**src/rtl/uart_csr_bridge_if.sv**
```systemverilog
// Byte-stream and CSR-bus bundle shared by the UART, uart_csr_bridge and the CSR block.
// The bridge takes the master side; the CSR block / UART model takes the slave side.
interface uart_csr_bridge_if #(
    parameter int ADDR_W = 8
);
    logic              rx_valid;
    logic [7:0]        rx_data;
    logic              tx_valid;
    logic [7:0]        tx_data;
    logic              tx_ready;
    logic              csr_wen;
    logic              csr_ren;
    logic [ADDR_W-1:0] csr_addr;
    logic [31:0]       csr_wdata;
    logic [31:0]       csr_rdata;

    modport master (
        input  rx_valid, rx_data, tx_ready, csr_rdata,
        output tx_valid, tx_data, csr_wen, csr_ren, csr_addr, csr_wdata
    );

    modport slave (
        output rx_valid, rx_data, tx_ready, csr_rdata,
        input  tx_valid, tx_data, csr_wen, csr_ren, csr_addr, csr_wdata
    );
endinterface

```
**src/rtl/uart_csr_bridge.sv**
```systemverilog
// Host packet parser driving single-cycle CSR accesses and returning ACK/data/NAK bytes.
// Define UART_BRIDGE_CRC_EN to build the CRC-8 (poly 0x07) packet protection.
module uart_csr_bridge #(
    parameter int ADDR_W      = 8,
    parameter int TIMEOUT_CYC = 100000
) (
    input  logic              clk,
    input  logic              rst_n,
    uart_csr_bridge_if.master bus,
    input  logic              crc_en,
    output logic              rx_crc_error,
    output logic              rx_illegal_cmd,
    output logic              busy
);
    localparam logic [7:0] CMD_WR  = 8'h01;
    localparam logic [7:0] CMD_RD  = 8'h02;
    localparam logic [7:0] RSP_ACK = 8'hA1;
    localparam logic [7:0] RSP_RD  = 8'hA2;
    localparam logic [7:0] RSP_NAK = 8'hEE;
    localparam int         TMO_W   = $clog2(TIMEOUT_CYC + 1);

    typedef enum logic [2:0] {S_IDLE, S_ADDR, S_DATA, S_CRC, S_EXEC, S_RESP} state_t;

    state_t           state, state_nxt;
    logic             is_write;
    logic [1:0]       byte_cnt;
    logic [2:0]       resp_idx, resp_last;
    logic [31:0]      rd_buf;
    logic [7:0]       resp_next;
    logic [TMO_W-1:0] tmo_cnt;
    logic             in_rx_state, rx_acc, timeout, tx_done;
    logic             crc_act, crc_ok;
    logic [7:0]       resp_crc;
    logic             csr_wen_d, csr_ren_d, ill_d, crc_err_d, tx_valid_d;
    logic [7:0]       tx_data_d;

    assign in_rx_state = (state == S_ADDR) || (state == S_DATA) || (state == S_CRC);
    assign rx_acc      = bus.rx_valid && (in_rx_state || (state == S_IDLE));
    assign timeout     = in_rx_state && (tmo_cnt == TMO_W'(TIMEOUT_CYC));
    assign tx_done     = bus.tx_valid && bus.tx_ready;

`ifdef UART_BRIDGE_CRC_EN
    logic [7:0] crc_q;

    function automatic logic [7:0] crc8_upd(input logic [7:0] crc, input logic [7:0] data);
        logic [7:0] c;
        c = crc ^ data;
        for (int i = 0; i < 8; i++) c = c[7] ? ((c << 1) ^ 8'h07) : (c << 1);
        return c;
    endfunction

    assign crc_ok = (bus.rx_data == crc_q);

    // crc_en is frozen at CMD so a mid-packet CSR write cannot change the framing.
    always_ff @(posedge clk or negedge rst_n) begin
        if (!rst_n) begin
            crc_q    <= 8'h00;
            crc_act  <= 1'b0;
            resp_crc <= 8'h00;
        end else begin
            if (rx_acc && (state == S_IDLE)) begin
                crc_q   <= crc8_upd(8'h00, bus.rx_data);
                crc_act <= crc_en;
            end else if (rx_acc && ((state == S_ADDR) || (state == S_DATA))) begin
                crc_q <= crc8_upd(crc_q, bus.rx_data);
            end
            if (state == S_EXEC)
                resp_crc <= crc8_upd(crc8_upd(crc8_upd(crc8_upd(crc8_upd(8'h00, RSP_RD),
                            bus.csr_rdata[7:0]), bus.csr_rdata[15:8]),
                            bus.csr_rdata[23:16]), bus.csr_rdata[31:24]);
        end
    end
`else
    logic unused_crc_en;
    assign unused_crc_en = crc_en;
    assign crc_act       = 1'b0;
    assign crc_ok        = 1'b0;
    assign resp_crc      = 8'h00;
`endif

    // NOTE: non-blocking assignments so every register samples pre-edge values.
    always_ff @(posedge clk or negedge rst_n) begin
        if (!rst_n) state <= S_IDLE;
        else        state <= state_nxt;
    end

    always_comb begin
        state_nxt = state;
        case (state)
            S_IDLE: if (bus.rx_valid)
                        state_nxt = ((bus.rx_data == CMD_WR) || (bus.rx_data == CMD_RD)) ? S_ADDR : S_RESP;
            S_ADDR: if (bus.rx_valid)
                        state_nxt = is_write ? S_DATA : (crc_act ? S_CRC : S_EXEC);
                    else if (timeout)
                        state_nxt = S_IDLE;
            S_DATA: if (bus.rx_valid) begin
                        if (byte_cnt == 2'd3) state_nxt = crc_act ? S_CRC : S_EXEC;
                    end else if (timeout) begin
                        state_nxt = S_IDLE;
                    end
            S_CRC:  if (bus.rx_valid)
                        state_nxt = crc_ok ? S_EXEC : S_RESP;
                    else if (timeout)
                        state_nxt = S_IDLE;
            S_EXEC: state_nxt = S_RESP;
            S_RESP: if (tx_done && (resp_idx == resp_last)) state_nxt = S_IDLE;
            default: state_nxt = S_IDLE;
        endcase
    end

    always_comb begin
        case (resp_idx)
            3'd0:    resp_next = rd_buf[7:0];
            3'd1:    resp_next = rd_buf[15:8];
            3'd2:    resp_next = rd_buf[23:16];
            3'd3:    resp_next = rd_buf[31:24];
            default: resp_next = resp_crc;
        endcase
    end

    always_comb begin
        // NOTE: every signal gets a default first so no path infers a latch.
        csr_wen_d  = 1'b0;
        csr_ren_d  = 1'b0;
        ill_d      = 1'b0;
        crc_err_d  = 1'b0;
        tx_valid_d = bus.tx_valid;
        tx_data_d  = bus.tx_data;
        if (state_nxt == S_EXEC) begin
            csr_wen_d = is_write;
            csr_ren_d = !is_write;
        end
        case (state)
            S_IDLE: if (state_nxt == S_RESP) begin
                        ill_d      = 1'b1;
                        tx_valid_d = 1'b1;
                        tx_data_d  = RSP_NAK;
                    end
            S_CRC:  if (state_nxt == S_RESP) begin
                        crc_err_d  = crc_act;
                        tx_valid_d = 1'b1;
                        tx_data_d  = RSP_NAK;
                    end
            S_EXEC: begin
                        tx_valid_d = 1'b1;
                        tx_data_d  = is_write ? RSP_ACK : RSP_RD;
                    end
            S_RESP: if (tx_done) begin
                        if (resp_idx == resp_last) tx_valid_d = 1'b0;
                        else                       tx_data_d  = resp_next;
                    end
            default: ;
        endcase
    end

    always_ff @(posedge clk or negedge rst_n) begin
        if (!rst_n) begin
            bus.tx_valid   <= 1'b0;
            bus.tx_data    <= 8'h00;
            bus.csr_wen    <= 1'b0;
            bus.csr_ren    <= 1'b0;
            bus.csr_addr   <= '0;
            bus.csr_wdata  <= 32'h0;
            rx_crc_error   <= 1'b0;
            rx_illegal_cmd <= 1'b0;
            busy           <= 1'b0;
            is_write       <= 1'b0;
            byte_cnt       <= 2'd0;
            resp_idx       <= 3'd0;
            resp_last      <= 3'd0;
            rd_buf         <= 32'h0;
            tmo_cnt        <= '0;
        end else begin
            bus.tx_valid   <= tx_valid_d;
            bus.tx_data    <= tx_data_d;
            bus.csr_wen    <= csr_wen_d;
            bus.csr_ren    <= csr_ren_d;
            rx_crc_error   <= crc_err_d;
            rx_illegal_cmd <= ill_d;
            busy           <= (state_nxt != S_IDLE);

            if (rx_acc || !in_rx_state) tmo_cnt <= '0;
            else if (!timeout)          tmo_cnt <= tmo_cnt + TMO_W'(1);

            case (state)
                S_IDLE: if (bus.rx_valid) begin
                            is_write  <= (bus.rx_data == CMD_WR);
                            byte_cnt  <= 2'd0;
                            resp_idx  <= 3'd0;
                            resp_last <= 3'd0;
                        end
                S_ADDR: if (bus.rx_valid) bus.csr_addr <= ADDR_W'(bus.rx_data);
                S_DATA: if (bus.rx_valid) begin
                            case (byte_cnt)
                                2'd0:    bus.csr_wdata[7:0]   <= bus.rx_data;
                                2'd1:    bus.csr_wdata[15:8]  <= bus.rx_data;
                                2'd2:    bus.csr_wdata[23:16] <= bus.rx_data;
                                default: bus.csr_wdata[31:24] <= bus.rx_data;
                            endcase
                            byte_cnt <= byte_cnt + 2'd1;
                        end
                S_EXEC: if (!is_write) begin
                            rd_buf    <= bus.csr_rdata;
                            resp_last <= crc_act ? 3'd5 : 3'd4;
                        end
                S_RESP: if (tx_done && (resp_idx != resp_last)) resp_idx <= resp_idx + 3'd1;
                default: ;
            endcase
        end
    end
endmodule

```
**src/flat_wrapper.sv**
```systemverilog
// flat-port wrapper written by rule: the top's interface ports become plain ports
module uart_csr_bridge_flat 
#(
    parameter int ADDR_W      = 8,
    parameter int TIMEOUT_CYC = 100000
)
  (clk, rst_n, crc_en, rx_crc_error, rx_illegal_cmd, busy, bus_rx_valid, bus_rx_data, bus_tx_ready, bus_csr_rdata, bus_tx_valid, bus_tx_data, bus_csr_wen, bus_csr_ren, bus_csr_addr, bus_csr_wdata);
  uart_csr_bridge_if #(.ADDR_W(ADDR_W)) bus_i ();
  input  logic clk;
  input  logic rst_n;
  input  logic crc_en;
  output logic rx_crc_error;
  output logic rx_illegal_cmd;
  output logic busy;
  input wire logic [$bits(bus_i.rx_valid)-1:0] bus_rx_valid;
  input wire logic [$bits(bus_i.rx_data)-1:0] bus_rx_data;
  input wire logic [$bits(bus_i.tx_ready)-1:0] bus_tx_ready;
  input wire logic [$bits(bus_i.csr_rdata)-1:0] bus_csr_rdata;
  output wire logic [$bits(bus_i.tx_valid)-1:0] bus_tx_valid;
  output wire logic [$bits(bus_i.tx_data)-1:0] bus_tx_data;
  output wire logic [$bits(bus_i.csr_wen)-1:0] bus_csr_wen;
  output wire logic [$bits(bus_i.csr_ren)-1:0] bus_csr_ren;
  output wire logic [$bits(bus_i.csr_addr)-1:0] bus_csr_addr;
  output wire logic [$bits(bus_i.csr_wdata)-1:0] bus_csr_wdata;
  assign bus_i.rx_valid = bus_rx_valid;
  assign bus_i.rx_data = bus_rx_data;
  assign bus_i.tx_ready = bus_tx_ready;
  assign bus_i.csr_rdata = bus_csr_rdata;
  assign bus_tx_valid = bus_i.tx_valid;
  assign bus_tx_data = bus_i.tx_data;
  assign bus_csr_wen = bus_i.csr_wen;
  assign bus_csr_ren = bus_i.csr_ren;
  assign bus_csr_addr = bus_i.csr_addr;
  assign bus_csr_wdata = bus_i.csr_wdata;
  uart_csr_bridge #(.ADDR_W(ADDR_W), .TIMEOUT_CYC(TIMEOUT_CYC)) u_core (.clk(clk), .rst_n(rst_n), .bus(bus_i), .crc_en(crc_en), .rx_crc_error(rx_crc_error), .rx_illegal_cmd(rx_illegal_cmd), .busy(busy));
endmodule
```
**config.mk**
```make
export PLATFORM = ihp-sg13g2
export DESIGN_NAME = uart_csr_bridge_flat
export DESIGN_NICKNAME = d
export VERILOG_FILES = /design/src/rtl/uart_csr_bridge_if.sv /design/src/rtl/uart_csr_bridge.sv /design/src/flat_wrapper.sv
export SDC_FILE = /design/constraint.sdc
export NUM_CORES = 1
export LEC_CHECK = 0
export ABC_AREA = 1
export ABC_CLOCK_PERIOD_IN_PS = 1400
export BUFFER_PORTS_ARGS = -buffer_cell sg13g2_buf_1
export CORE_MARGIN = 30
export CORE_UTILIZATION = 54
export CTS_BUF_LIST = sg13g2_buf_4 sg13g2_buf_8
export DETAILED_ROUTE_END_ITERATION = 6
export GPL_TIMING_DRIVEN = 0
export PLACE_DENSITY = 0.87
export SETUP_SLACK_MARGIN = 0.02
export SLEW_MARGIN = 20
export SYNTH_ARGS = -nofsm -noshare
export SYNTH_HDL_FRONTEND = slang
export SYNTH_SLANG_ARGS = --single-unit
```
**constraint.sdc**
```tcl
create_clock -name clk -period 1.4 [get_ports clk]
set_input_delay 0.42 -clock clk [delete_from_list [all_inputs] [get_ports clk]]
set_output_delay 0.42 -clock clk [all_outputs]
set_load 0.05 [all_outputs]
```
==> flow_summary.ini, run 1 <==
[yosys]
synth.distinct_cells = 32
synth_area_mm2 = 0.00911
syn_inst = 506
synth_seq_cells = 112
syn_nets = 551
syn_area_per_cell_um2 = 18.0
yosysSeqAreaShare_pct = 60.2
synth_warnings = 1

[cells_and_area]
n_antenna_cell = 0
drive_above_1_share_pct = 10.3
final_cell_count_no_fill = 667
syn_to_final_growth_pct = 16.0
finalInstanceArea_mm2 = 0.0106
final_cell_mix = buf_1 (142), dfrbpq_1 (111), nand2_1 (107)
fill_cells = 808
layout_commonest_cell = buf_1
nNetsFinal = 714

[detailed_routing]
drtIter0Drc = 318
wl_per_cell_um = 28.2
viasPerCell = 6.08
first_pass_iters = 4
drc = 0
wirelength_um = 18800
postRouteAntennaNets = 0
vias = 4058

[setup_path]
cp.arrival_ns = 1.50
crit_type = reg2reg
worst_setup_path_end_kind = register
cp_max_fo = 8
cp-start-kind = register
cp.required_ns = 1.61

[cts]
cts.sink_count = 112
cts.path.max_buffers = 2
insertion_delay_ns = 0.33
numCtsBuffers = 17
htree_num_levels = 4
cts_tree = built
clock-root-buffer = buf_4
clk_pin_slew_ns = 0.04

[placement]
io_buffer_count = 96
dp.cells = 634
place.gp.congestion = 0.547
dp_hpwl_um = 15200
post_dp_cell_area_mm2 = 0.0100
dp_slack_ns = -0.236

[die]
ios = 99
dieArea_mm2 = 0.0361
n_tap_cell = 0
die_h_um = 190
core_area_mm2 = 0.0167
num_rows = 34
fp.dieW_um = 190
start_util_pct = 54.7

[sta]
relSlewSlack_pct = 87.5
setup_violations = 0
skew_ns = 0.00434
worstMarginPinSlew_ns = 0.313
setup_slack_ns = 0.117
drv_fanout = 1
rsz0062_at_grt = no
final-max-slew-violation-count = 0
period_minus_slack_ns = 1.28
max_freq_mhz = 779
hold_violations = 0
finalCritPeriodShare_pct = 91.6

[global_routing]
grt_antenna_before_repair = 0
first_global_vias = 4167
grt_pass1_wl_um = 28800
grt-ovfl-total = 0
grt_max_degree = 17
grt_usage_pct = 6.99

[pwr]
power_leakage_uw = 0.439
ir_worst_vdd_uv = 10400
powerDensity_mw_per_mm2 = 567
p_total_uw = 5990

[worst_hold_path]
hp-class = in2reg

[flow_run]
max-cap-violations = 0

[outcome]
status = finished, violations left
violations = max-fanout violations
final cells by class:
| cell class | instances | area [um2] | share of cell area [%] |
|---|---|---|---|
| Sequential cell | 112 | 5490 | 51.9 |
| Tie cell | 1 | 7.26 | 0.0687 |
| Multi-Input combinational cell | 333 | 3180 | 30.1 |
| Buffer | 16 | 185 | 1.75 |
| Timing Repair Buffer | 144 | 1050 | 9.98 |
| Inverter | 44 | 254 | 2.40 |
| Clock buffer | 17 | 392 | 3.71 |
metal layers:
metal   global-route usage, %  vias to the layer above  wire length, um
Metal5                      0                        -                0
Metal3                   10.7                       65             8050
Metal2                   18.0                     1913            10200
Metal4                 0.0984                        0              529
Metal1                      -                     2080                -
repair_timing:
item,CTS,global route
gates resized for setup,0,8
endpoints found under the hold margin,0,0
setup endpoints to repair,0,52
hold buffers,0,0
setup buffers,0,16
kinds of logic after synthesis:
| group | count (synthesis) | synth area share, % |
|---|---|---|
| AOI/OAI and AO/OA | 72 | 7.56 |
| xor gates and xnor gates | 2 | 0.319 |
| buffers and inverters | 60 | 4.80 |
| DFF | 112 | 60.2 |
| muxes | 33 | 6.57 |
| other | 1 | 0.0797 |
| and+or+nand+nor | 226 | 20.5 |
report_power, final:
part	total [uW]	switching, uW	internal [uW]
Sequential	4300	0	4300
Combinational	111	80.9	29.7
Clock	1580	713	862
critical path: stages, from the launching register on:
cell      delay, ns
dfrbpq_1       0.22
inv_2          0.08
nand3_1        0.08
buf_2          0.13
nor2_1         0.06
buf_2          0.14
buf_2          0.12
buf_2          0.16
mux2_1         0.19
state kept, by name (all words and copies together), names as in the netlist:
name / count
u_core.tmo_cnt: 17
u_core.busy: 1
u_core.resp_last: 1
u_core.is_write: 1
u_core.rx_illegal_cmd: 1
u_core.bus.csr_addr: 8
u_core.state: 3
u_core.byte_cnt: 2
u_core.bus.csr_wdata: 32
u_core.rd_buf: 32
u_core.bus.tx_valid: 1
u_core.bus.csr_ren: 1
u_core.bus.csr_wen: 1
u_core.bus.tx_data: 8
u_core.resp_idx: 3
cells in the mapped netlist, drive strengths merged:
cell,instances,area [um2]
buf,16,185
and2,4,39.9
xor2,1,14.5
inv,44,252
a21o,2,25.4
tielo,1,7.26
nand3b,1,12.7
nor2b,6,54.4
nand4,4,43.5
xnor2,1,14.5
nor4,1,10.9
nand2,117,885
nor3,15,165
nand2b,3,27.2
and3,1,12.7
o21ai,40,363
a21oi,16,145
dfrbpq,112,5490
nand3,21,191
a22oi,13,141
mux2,33,599
nor2,53,421
a221oi,1,14.5
path summary, 6_finish.rpt:
| path | depth (start not counted) | from | to | slack (ns) |
|---|---|---|---|---|
| hold reg to reg | 2 | u_core.bus.tx_data[6] | u_core.bus.tx_data[6] | 0.29 |
| setup reg to reg | 8 | u_core.state[1] | u_core.rd_buf[14] | 0.12 |
| hold / removal | 2 | bus_csr_rdata[27] | u_core.rd_buf[27] | 0.27 |
| setup / recovery | 8 | u_core.state[1] | u_core.rd_buf[14] | 0.12 |
| max in group asynchronous | 5 | rst_n | u_core.bus.csr_wdata[9] | 0.28 |
| min in group asynchronous | 3 | rst_n | u_core.bus.tx_data[7] | 0.59 |
through the flow:
stage	hold WS, ns	TNS, ns	util (%)
after floorplan	0.263	0	-
after global placement	0.274	-197.85	58.9
after detailed placement	0.281	-6.40	60.3
after CTS	0.261	0	62.6
after global routing	0.247	0	63.4
final	0.274	0	63.4
Note: power is estimated with default switching activity, not from simulation.
==> run 2: changes to the inputs <==
- ABC_AREA: 1 -> not set
==> run 2 against run 1 <==
  * The run still ends with max-fanout violations unresolved
  * Critical path depth stayed put
  * Count of clock-buffer cells in the layout stayed put
  * Worst hold slack worse by 0.0048 ns
  * First-iteration DRC count is 42% lower
  * Wire length is 3.1% lower
  * Synthesized cell count is 18% lower
  * Clock skew hardly changed
  * Die area is 1.2% higher
==> flow_summary.ini, run 2 <==
[placement]
dp_hpwl_um = 14700
io_buffer_count = 94
place.gp.congestion = 0.583
dp_slack_ns = -0.232
post_dp_cell_area_mm2 = 0.0102

[setup_path]
crit_path_max_incr_delay_ns = 0.22
cp.arrival_ns = 1.54
cp_top_family = buffers and inverters
crit_type = reg2reg
cp_max_fo = 8
cp.required_ns = 1.62
timing.rr.start = u_core.state[1]
crit_slowest_cell = dfrbpq_1
crit_buf_inv = 4
cp_cell_sequence = buf_4, buf_2, nand2b_2, nor2_2, nand3_1, buf_4, buf_2, mux2_1
reg2regPathDepth = 8
worst_setup_path_end_kind = register
r2r-end = u_core.bus.csr_wdata[6]
reg2reg_setup_slack_ns = 0.07
cp-start-kind = register
startpoint = u_core.state[1]

[pwr]
pwr-share-comb_pct = 28.7
p_total_uw = 10300
power_leakage_uw = 0.453
switching_power_uw = 2530
power_frac_seq_pct = 55.9
ir_worst_vdd_uv = 8940
switching_share_pct = 24.5
internal-power_uw = 7780
powerDensity_mw_per_mm2 = 967
pwr-share-clk_pct = 15.4

[sta]
setup_slack_ns = 0.0744
worstMarginPinSlew_ns = 0.285
skew_ns = 0.00453
rsz0062_at_grt = yes
setup_violations = 0
hold_violations = 0
max_freq_mhz = 754
drv_fanout = 1
relSlewSlack_pct = 88.6
finalCritPeriodShare_pct = 94.7
period_minus_slack_ns = 1.33
final-max-slew-violation-count = 0
fin_worst_hold_slack_ns = 0.269

[global_routing]
grt-ovfl-total = 0
top_usage_layer = Metal2
grt_antenna_before_repair = 0
metal4_usage_pct = 0.0244
gr-usage-metal3_pct = 11.0
first_global_vias = 3827
grt_max_degree = 17
grt_usage_pct = 6.71
globalRoutemetal2Util_pct = 16.3
grt_pass1_wl_um = 27300

[detailed_routing]
wirelength_um = 18200
routed-wl-metal3_um = 8430
wl_metal4_um = 406
drc = 0
vias = 3527
first_pass_iters = 4
drt-metal2-wl_um = 9370
postRouteAntennaNets = 0
drtIter0Drc = 183
wl_per_cell_um = 32.3
viasPerCell = 6.26

[yosys]
syn_inst = 416
synth_most_common_cell = dfrbpq_1
synth_warnings = 1
synth_seq_cells = 112
syn_nets = 461
synth_area_mm2 = 0.00928
synth.top_cells.by_count = dfrbpq_1 (112), mux2_1 (81), nor2_1 (30)
yosysTopAreaCell = dfrbpq_1
synthFlopType = dfrbpq_1
synth.distinct_cells = 34
syn_area_per_cell_um2 = 22.3
netlist_top_cells_area = dfrbpq_1 (59%), mux2_1 (16%), mux4_1 (2.5%)
synth_top_area_share_pct = 59.2
yosysSeqAreaShare_pct = 59.2

[cts]
numCtsBuffers = 17
htree_num_levels = 4
cts.path.max_buffers = 2
clock-root-buffer = buf_4
cts_tree = built
insertion_delay_ns = 0.34
clk_pin_slew_ns = 0.04
hold_buffers = 0
cts.sink_count = 112

[outcome]
status = finished, violations left
violations = max-fanout violations

[cells_and_area]
drive_above_1_share_pct = 10.8
nNetsFinal = 610
multi_input_area_mm2 = 0.00340
final_cell_mix = buf_1 (124), dfrbpq_1 (112), mux2_1 (81)
layout_commonest_cell = buf_1
finalInstanceArea_mm2 = 0.0107
seqCellArea_mm2 = 0.00549
reg_top3 = u_core.bus.csr_wdata (32), u_core.rd_buf (32), u_core.tmo_cnt (17)
postLayoutCoreUtil_pct = 63.5
syn_to_final_growth_pct = 14.9
fill_cells = 782
n_antenna_cell = 0

[die]
start_util_pct = 55.3
dieArea_mm2 = 0.0365
die_h_um = 191
core_area_mm2 = 0.0168
num_rows = 34
fp.dieW_um = 191
n_tap_cell = 0
ios = 99

[worst_hold_path]
hp-class = in2reg
hold_depth = 2
hold_end = u_core.rd_buf[16]
hold_start = bus_csr_rdata[16]

[flow_run]
max-cap-violations = 0
run 2: cell count changes after synthesis, moves of 7 or more:
cell,previous run,this run
a21oi_1,16,7
a22oi_1,13,4
buf_2,8,15
inv_1,39,19
mux2_1,33,81
nand2_1,107,19
nand2_2,10,0
nand3_1,21,12
nor2_1,43,30
nor2_2,10,2
o21ai_1,40,18
xor2_1,1,14
run 2: worst max path at each step:
stage                                     endpoint  cells after the start
final                      u_core.bus.csr_wdata[6]                      8
after global routing         u_core.bus.tx_data[0]                      9
after CTS                 u_core.bus.csr_wdata[14]                      8
after detailed placement               u_core.busy                      6
after global placement    u_core.bus.csr_wdata[28]                      1
after floorplan                        u_core.busy                      6
run 2: layer usage:
| layer | vias up | part of all wire, % |
|---|---|---|
| Metal2 | 1640 | 51 |
| Metal4 | 0 | 2.2 |
| Metal1 | 1828 | - |
| Metal3 | 59 | 46 |
| Metal5 | - | 0 |
run 2: final cells by class:
cell class                      count  area share [%]
Sequential cell                   112            51.5
Inverter                           19           0.970
Multi-Input combinational cell    256            31.9
Tie cell                            1          0.0681
Buffer                             28            2.84
Timing Repair Buffer              130            9.09
Clock buffer                       17            3.68
run 2: logic make-up (layout without fill, tap and decap cells):
kind of cell,count (synthesis),count (layout),synth area share (%)
other cells,1,1,0.0782
simple gates,114,114,11.2
flops,112,112,59.2
buf+inv,47,194,4.32
xor+xnor,20,20,3.13
compound gates,35,35,3.77
mux,87,87,18.3
run 2: repair_timing:
| item | CTS | global route |
|---|---|---|
| setup buffers | 1 | 0 |
| endpoints found under the hold margin | 0 | 0 |
| endpoints found under the setup margin | 30 | 57 |
| gates cloned | 0 | 0 |
| resized for setup | 6 | 11 |
run 2: power groups by stage:
stage	sequential, uW	clock, uW	combinational, uW
4_1_cts	5770	1610	2930
3_5_place_dp	5820	0	2890
2_1_floorplan	6150	0	1820
5_1_grt	5830	1720	3170
6_report	5760	1590	2960
3_3_place_gp	5820	0	2740
run 2: stage by stage:
| step | TNS (ns) | cells |
|---|---|---|
| 3_3_place_gp | -195.81 | 510 |
| 4_1_cts | 0 | 563 |
| 3_5_place_dp | -5.30 | 545 |
| 6_report | 0 | 563 |
| 2_1_floorplan | 0 | 416 |
| 5_1_grt | 0 | 563 |
run 2: worst reg2reg max path, delay by kind of cell (launching register included):
kind / cells / stage delay, ns
buffers and inverters: 4 / 0.49
DFF: 1 / 0.22
muxes: 1 / 0.16
and+or+nand+nor: 3 / 0.34
==> run 3: changes to the inputs <==
- ABC_CLOCK_PERIOD_IN_PS: 1400 -> 1300
- clock period: 1.4 -> 1.3 ns (I/O delays scaled with it)
==> run 3 against run 2 <==
  * The flow still finishes with violations (max-fanout violations)
  * Via count up 3.2%
  * Global-route usage about the same
  * Wire length up 2.0%
  * Clock power up 8%
  * Final cell count up 2.3%
  * Critical path depth down 1
  * Die area unchanged
  * Sequential cell count unchanged
  * Combinational power up 10%
  * Register-to-register slack worse by 0.03 ns
  * Sequential share of layout area down 1.0 points
  * Power up 8.8%
==> flow_summary.ini, run 3 (same netlist as run 2, synthesis figures left out) <==
[die]
core_area_mm2 = 0.0168
num_rows = 34
fp.dieW_um = 191
die_h_um = 191
dieArea_mm2 = 0.0365
n_tap_cell = 0
start_util_pct = 55.3
ios = 99

[global_routing]
grt-ovfl-total = 0
first_global_vias = 3847
grt_usage_pct = 6.74
grt_antenna_before_repair = 0
grt_max_degree = 17
grt_pass1_wl_um = 27400

[sta]
period_minus_slack_ns = 1.26
setup_violations = 0
worstMarginPinSlew_ns = 0.255
rsz0062_at_grt = yes
hold_violations = 0
skew_ns = 0.00487
max_freq_mhz = 797
relSlewSlack_pct = 89.8
setup_slack_ns = 0.0447
finalCritPeriodShare_pct = 96.6
drv_fanout = 1
final-max-slew-violation-count = 0

[outcome]
violations = max-fanout violations
status = finished, violations left

[pwr]
power_leakage_uw = 0.445
switching_share_pct = 24.7
internal-power_uw = 8450
pwr-share-comb_pct = 29.2
ir_worst_vdd_uv = 9320
pwr-share-clk_pct = 15.3
switching_power_uw = 2770
powerDensity_mw_per_mm2 = 1030
power_frac_seq_pct = 55.6

[cells_and_area]
reg_top3 = u_core.bus.csr_wdata (32), u_core.rd_buf (32), u_core.tmo_cnt (17)
drive_above_1_share_pct = 12.8
postLayoutCoreUtil_pct = 64.9
syn_to_final_growth_pct = 17.4
final_cell_mix = buf_1 (131), dfrbpq_1 (110), mux2_1 (81)
layout_commonest_cell = buf_1
fill_cells = 762
n_antenna_cell = 0
nNetsFinal = 623

[detailed_routing]
viasPerCell = 6.32
routed-wl-metal3_um = 8480
drt-metal2-wl_um = 9580
drtIter0Drc = 159
vias = 3641
wl_metal4_um = 499
wirelength_um = 18600
wl_per_cell_um = 32.2
drc = 0
postRouteAntennaNets = 0
first_pass_iters = 4

[setup_path]
worst_setup_path_end_kind = register
cp.arrival_ns = 1.47
crit_type = reg2reg
cp.required_ns = 1.52
reg2reg_setup_slack_ns = 0.04
cp_max_fo = 8
timing.rr.start = u_core.state[2]
r2r-end = u_core.rd_buf[18]
cp-start-kind = register
reg2regPathDepth = 7

[worst_hold_path]
hp-class = in2reg
hold_start = bus_csr_rdata[16]
hold_end = u_core.rd_buf[16]
hold_depth = 2

[cts]
clock-root-buffer = buf_4
cts.sink_count = 112
cts.path.max_buffers = 2
clk_pin_slew_ns = 0.04
insertion_delay_ns = 0.34
htree_num_levels = 4
numCtsBuffers = 17
cts_tree = built

[flow_run]
max-cap-violations = 0

[placement]
dp_hpwl_um = 14700
place.gp.congestion = 0.583
io_buffer_count = 94
dp_slack_ns = -0.302
==> run 3: cell count changes in the layout (fill, tap and decap cells not counted) <==
cell / change
buf_1: +7
nor2b_1: -1
buf_4: +3
nor3_1: -1
buf_2: -1
nor2b_2: +1
dfrbpq_1: -2
buf_8: +4
nor3_2: +1
dfrbpq_2: +2
nor4_1: -3
nor4_2: +3
==> run 3: worst max path at each step <==
stage               startpoint                  endpoint
4_1_cts        u_core.state[1]  u_core.bus.csr_wdata[29]
2_1_floorplan   bus_rx_data[0]               u_core.busy
3_5_place_dp    bus_rx_data[6]               u_core.busy
3_3_place_gp             rst_n  u_core.bus.csr_wdata[28]
6_report       u_core.state[2]         u_core.rd_buf[18]
5_1_grt        u_core.state[2]         u_core.rd_buf[29]
==> run 3: what timing repair did <==
item / 4_1_cts / 5_1_grt
resized for setup: 21 / 19
setup buffers: 3 / 12
setup endpoints to repair: 70 / 74
pin swaps: 2 / 12
hold buffers: 0 / 0
==> run 3: cell type report <==
| type | count | area (um2) | area share (%) |
|---|---|---|---|
| Clock buffer | 17 | 392 | 3.60 |
| Tie cell | 1 | 7.26 | 0.0667 |
| Timing Repair Buffer | 144 | 1140 | 10.5 |
| Sequential cell | 112 | 5490 | 50.4 |
| Multi-Input combinational cell | 256 | 3440 | 31.6 |
| Buffer | 27 | 310 | 2.85 |
| Inverter | 19 | 103 | 0.950 |
==> run 3: routing by layer <==
metal	global-route usage, %	part of all wire (%)	up-vias
Metal5	0	0.038	-
Metal1	-	-	1860
Metal2	16.5	52	1689
Metal3	10.9	46	90
Metal4	0.0244	2.7	2
==> run 3: power by group through the flow <==
| stage | sequential, uW | combinational, uW | clock, uW |
|---|---|---|---|
| floorplan | 6620 | 1960 | 0 |
| detailed placement | 6270 | 3110 | 0 |
| global route | 6310 | 3500 | 1850 |
| global placement | 6270 | 2960 | 0 |
| CTS | 6220 | 3180 | 1730 |
| finish | 6240 | 3270 | 1710 |
==> run 3: stage by stage <==
step	total power [uW]	instances	area, um2	hold WS (ns)	TNS (ns)
6_report	11200	576	10900	0.237	0
5_1_grt	11700	576	10900	0.203	-0.233
4_1_cts	11100	565	10700	0.217	0
3_5_place_dp	9380	545	10200	0.283	-9.77
3_3_place_gp	9220	510	9960	0.273	-204.44
2_1_floorplan	8580	416	9280	0.286	0
==> run 3: critical path, cell delays in order, from the launching register on <==
cell	delay, ns
dfrbpq_2	0.19
buf_8	0.08
nand2b_1	0.13
or3_1	0.18
buf_2	0.11
buf_2	0.11
buf_2	0.16
mux2_1	0.16
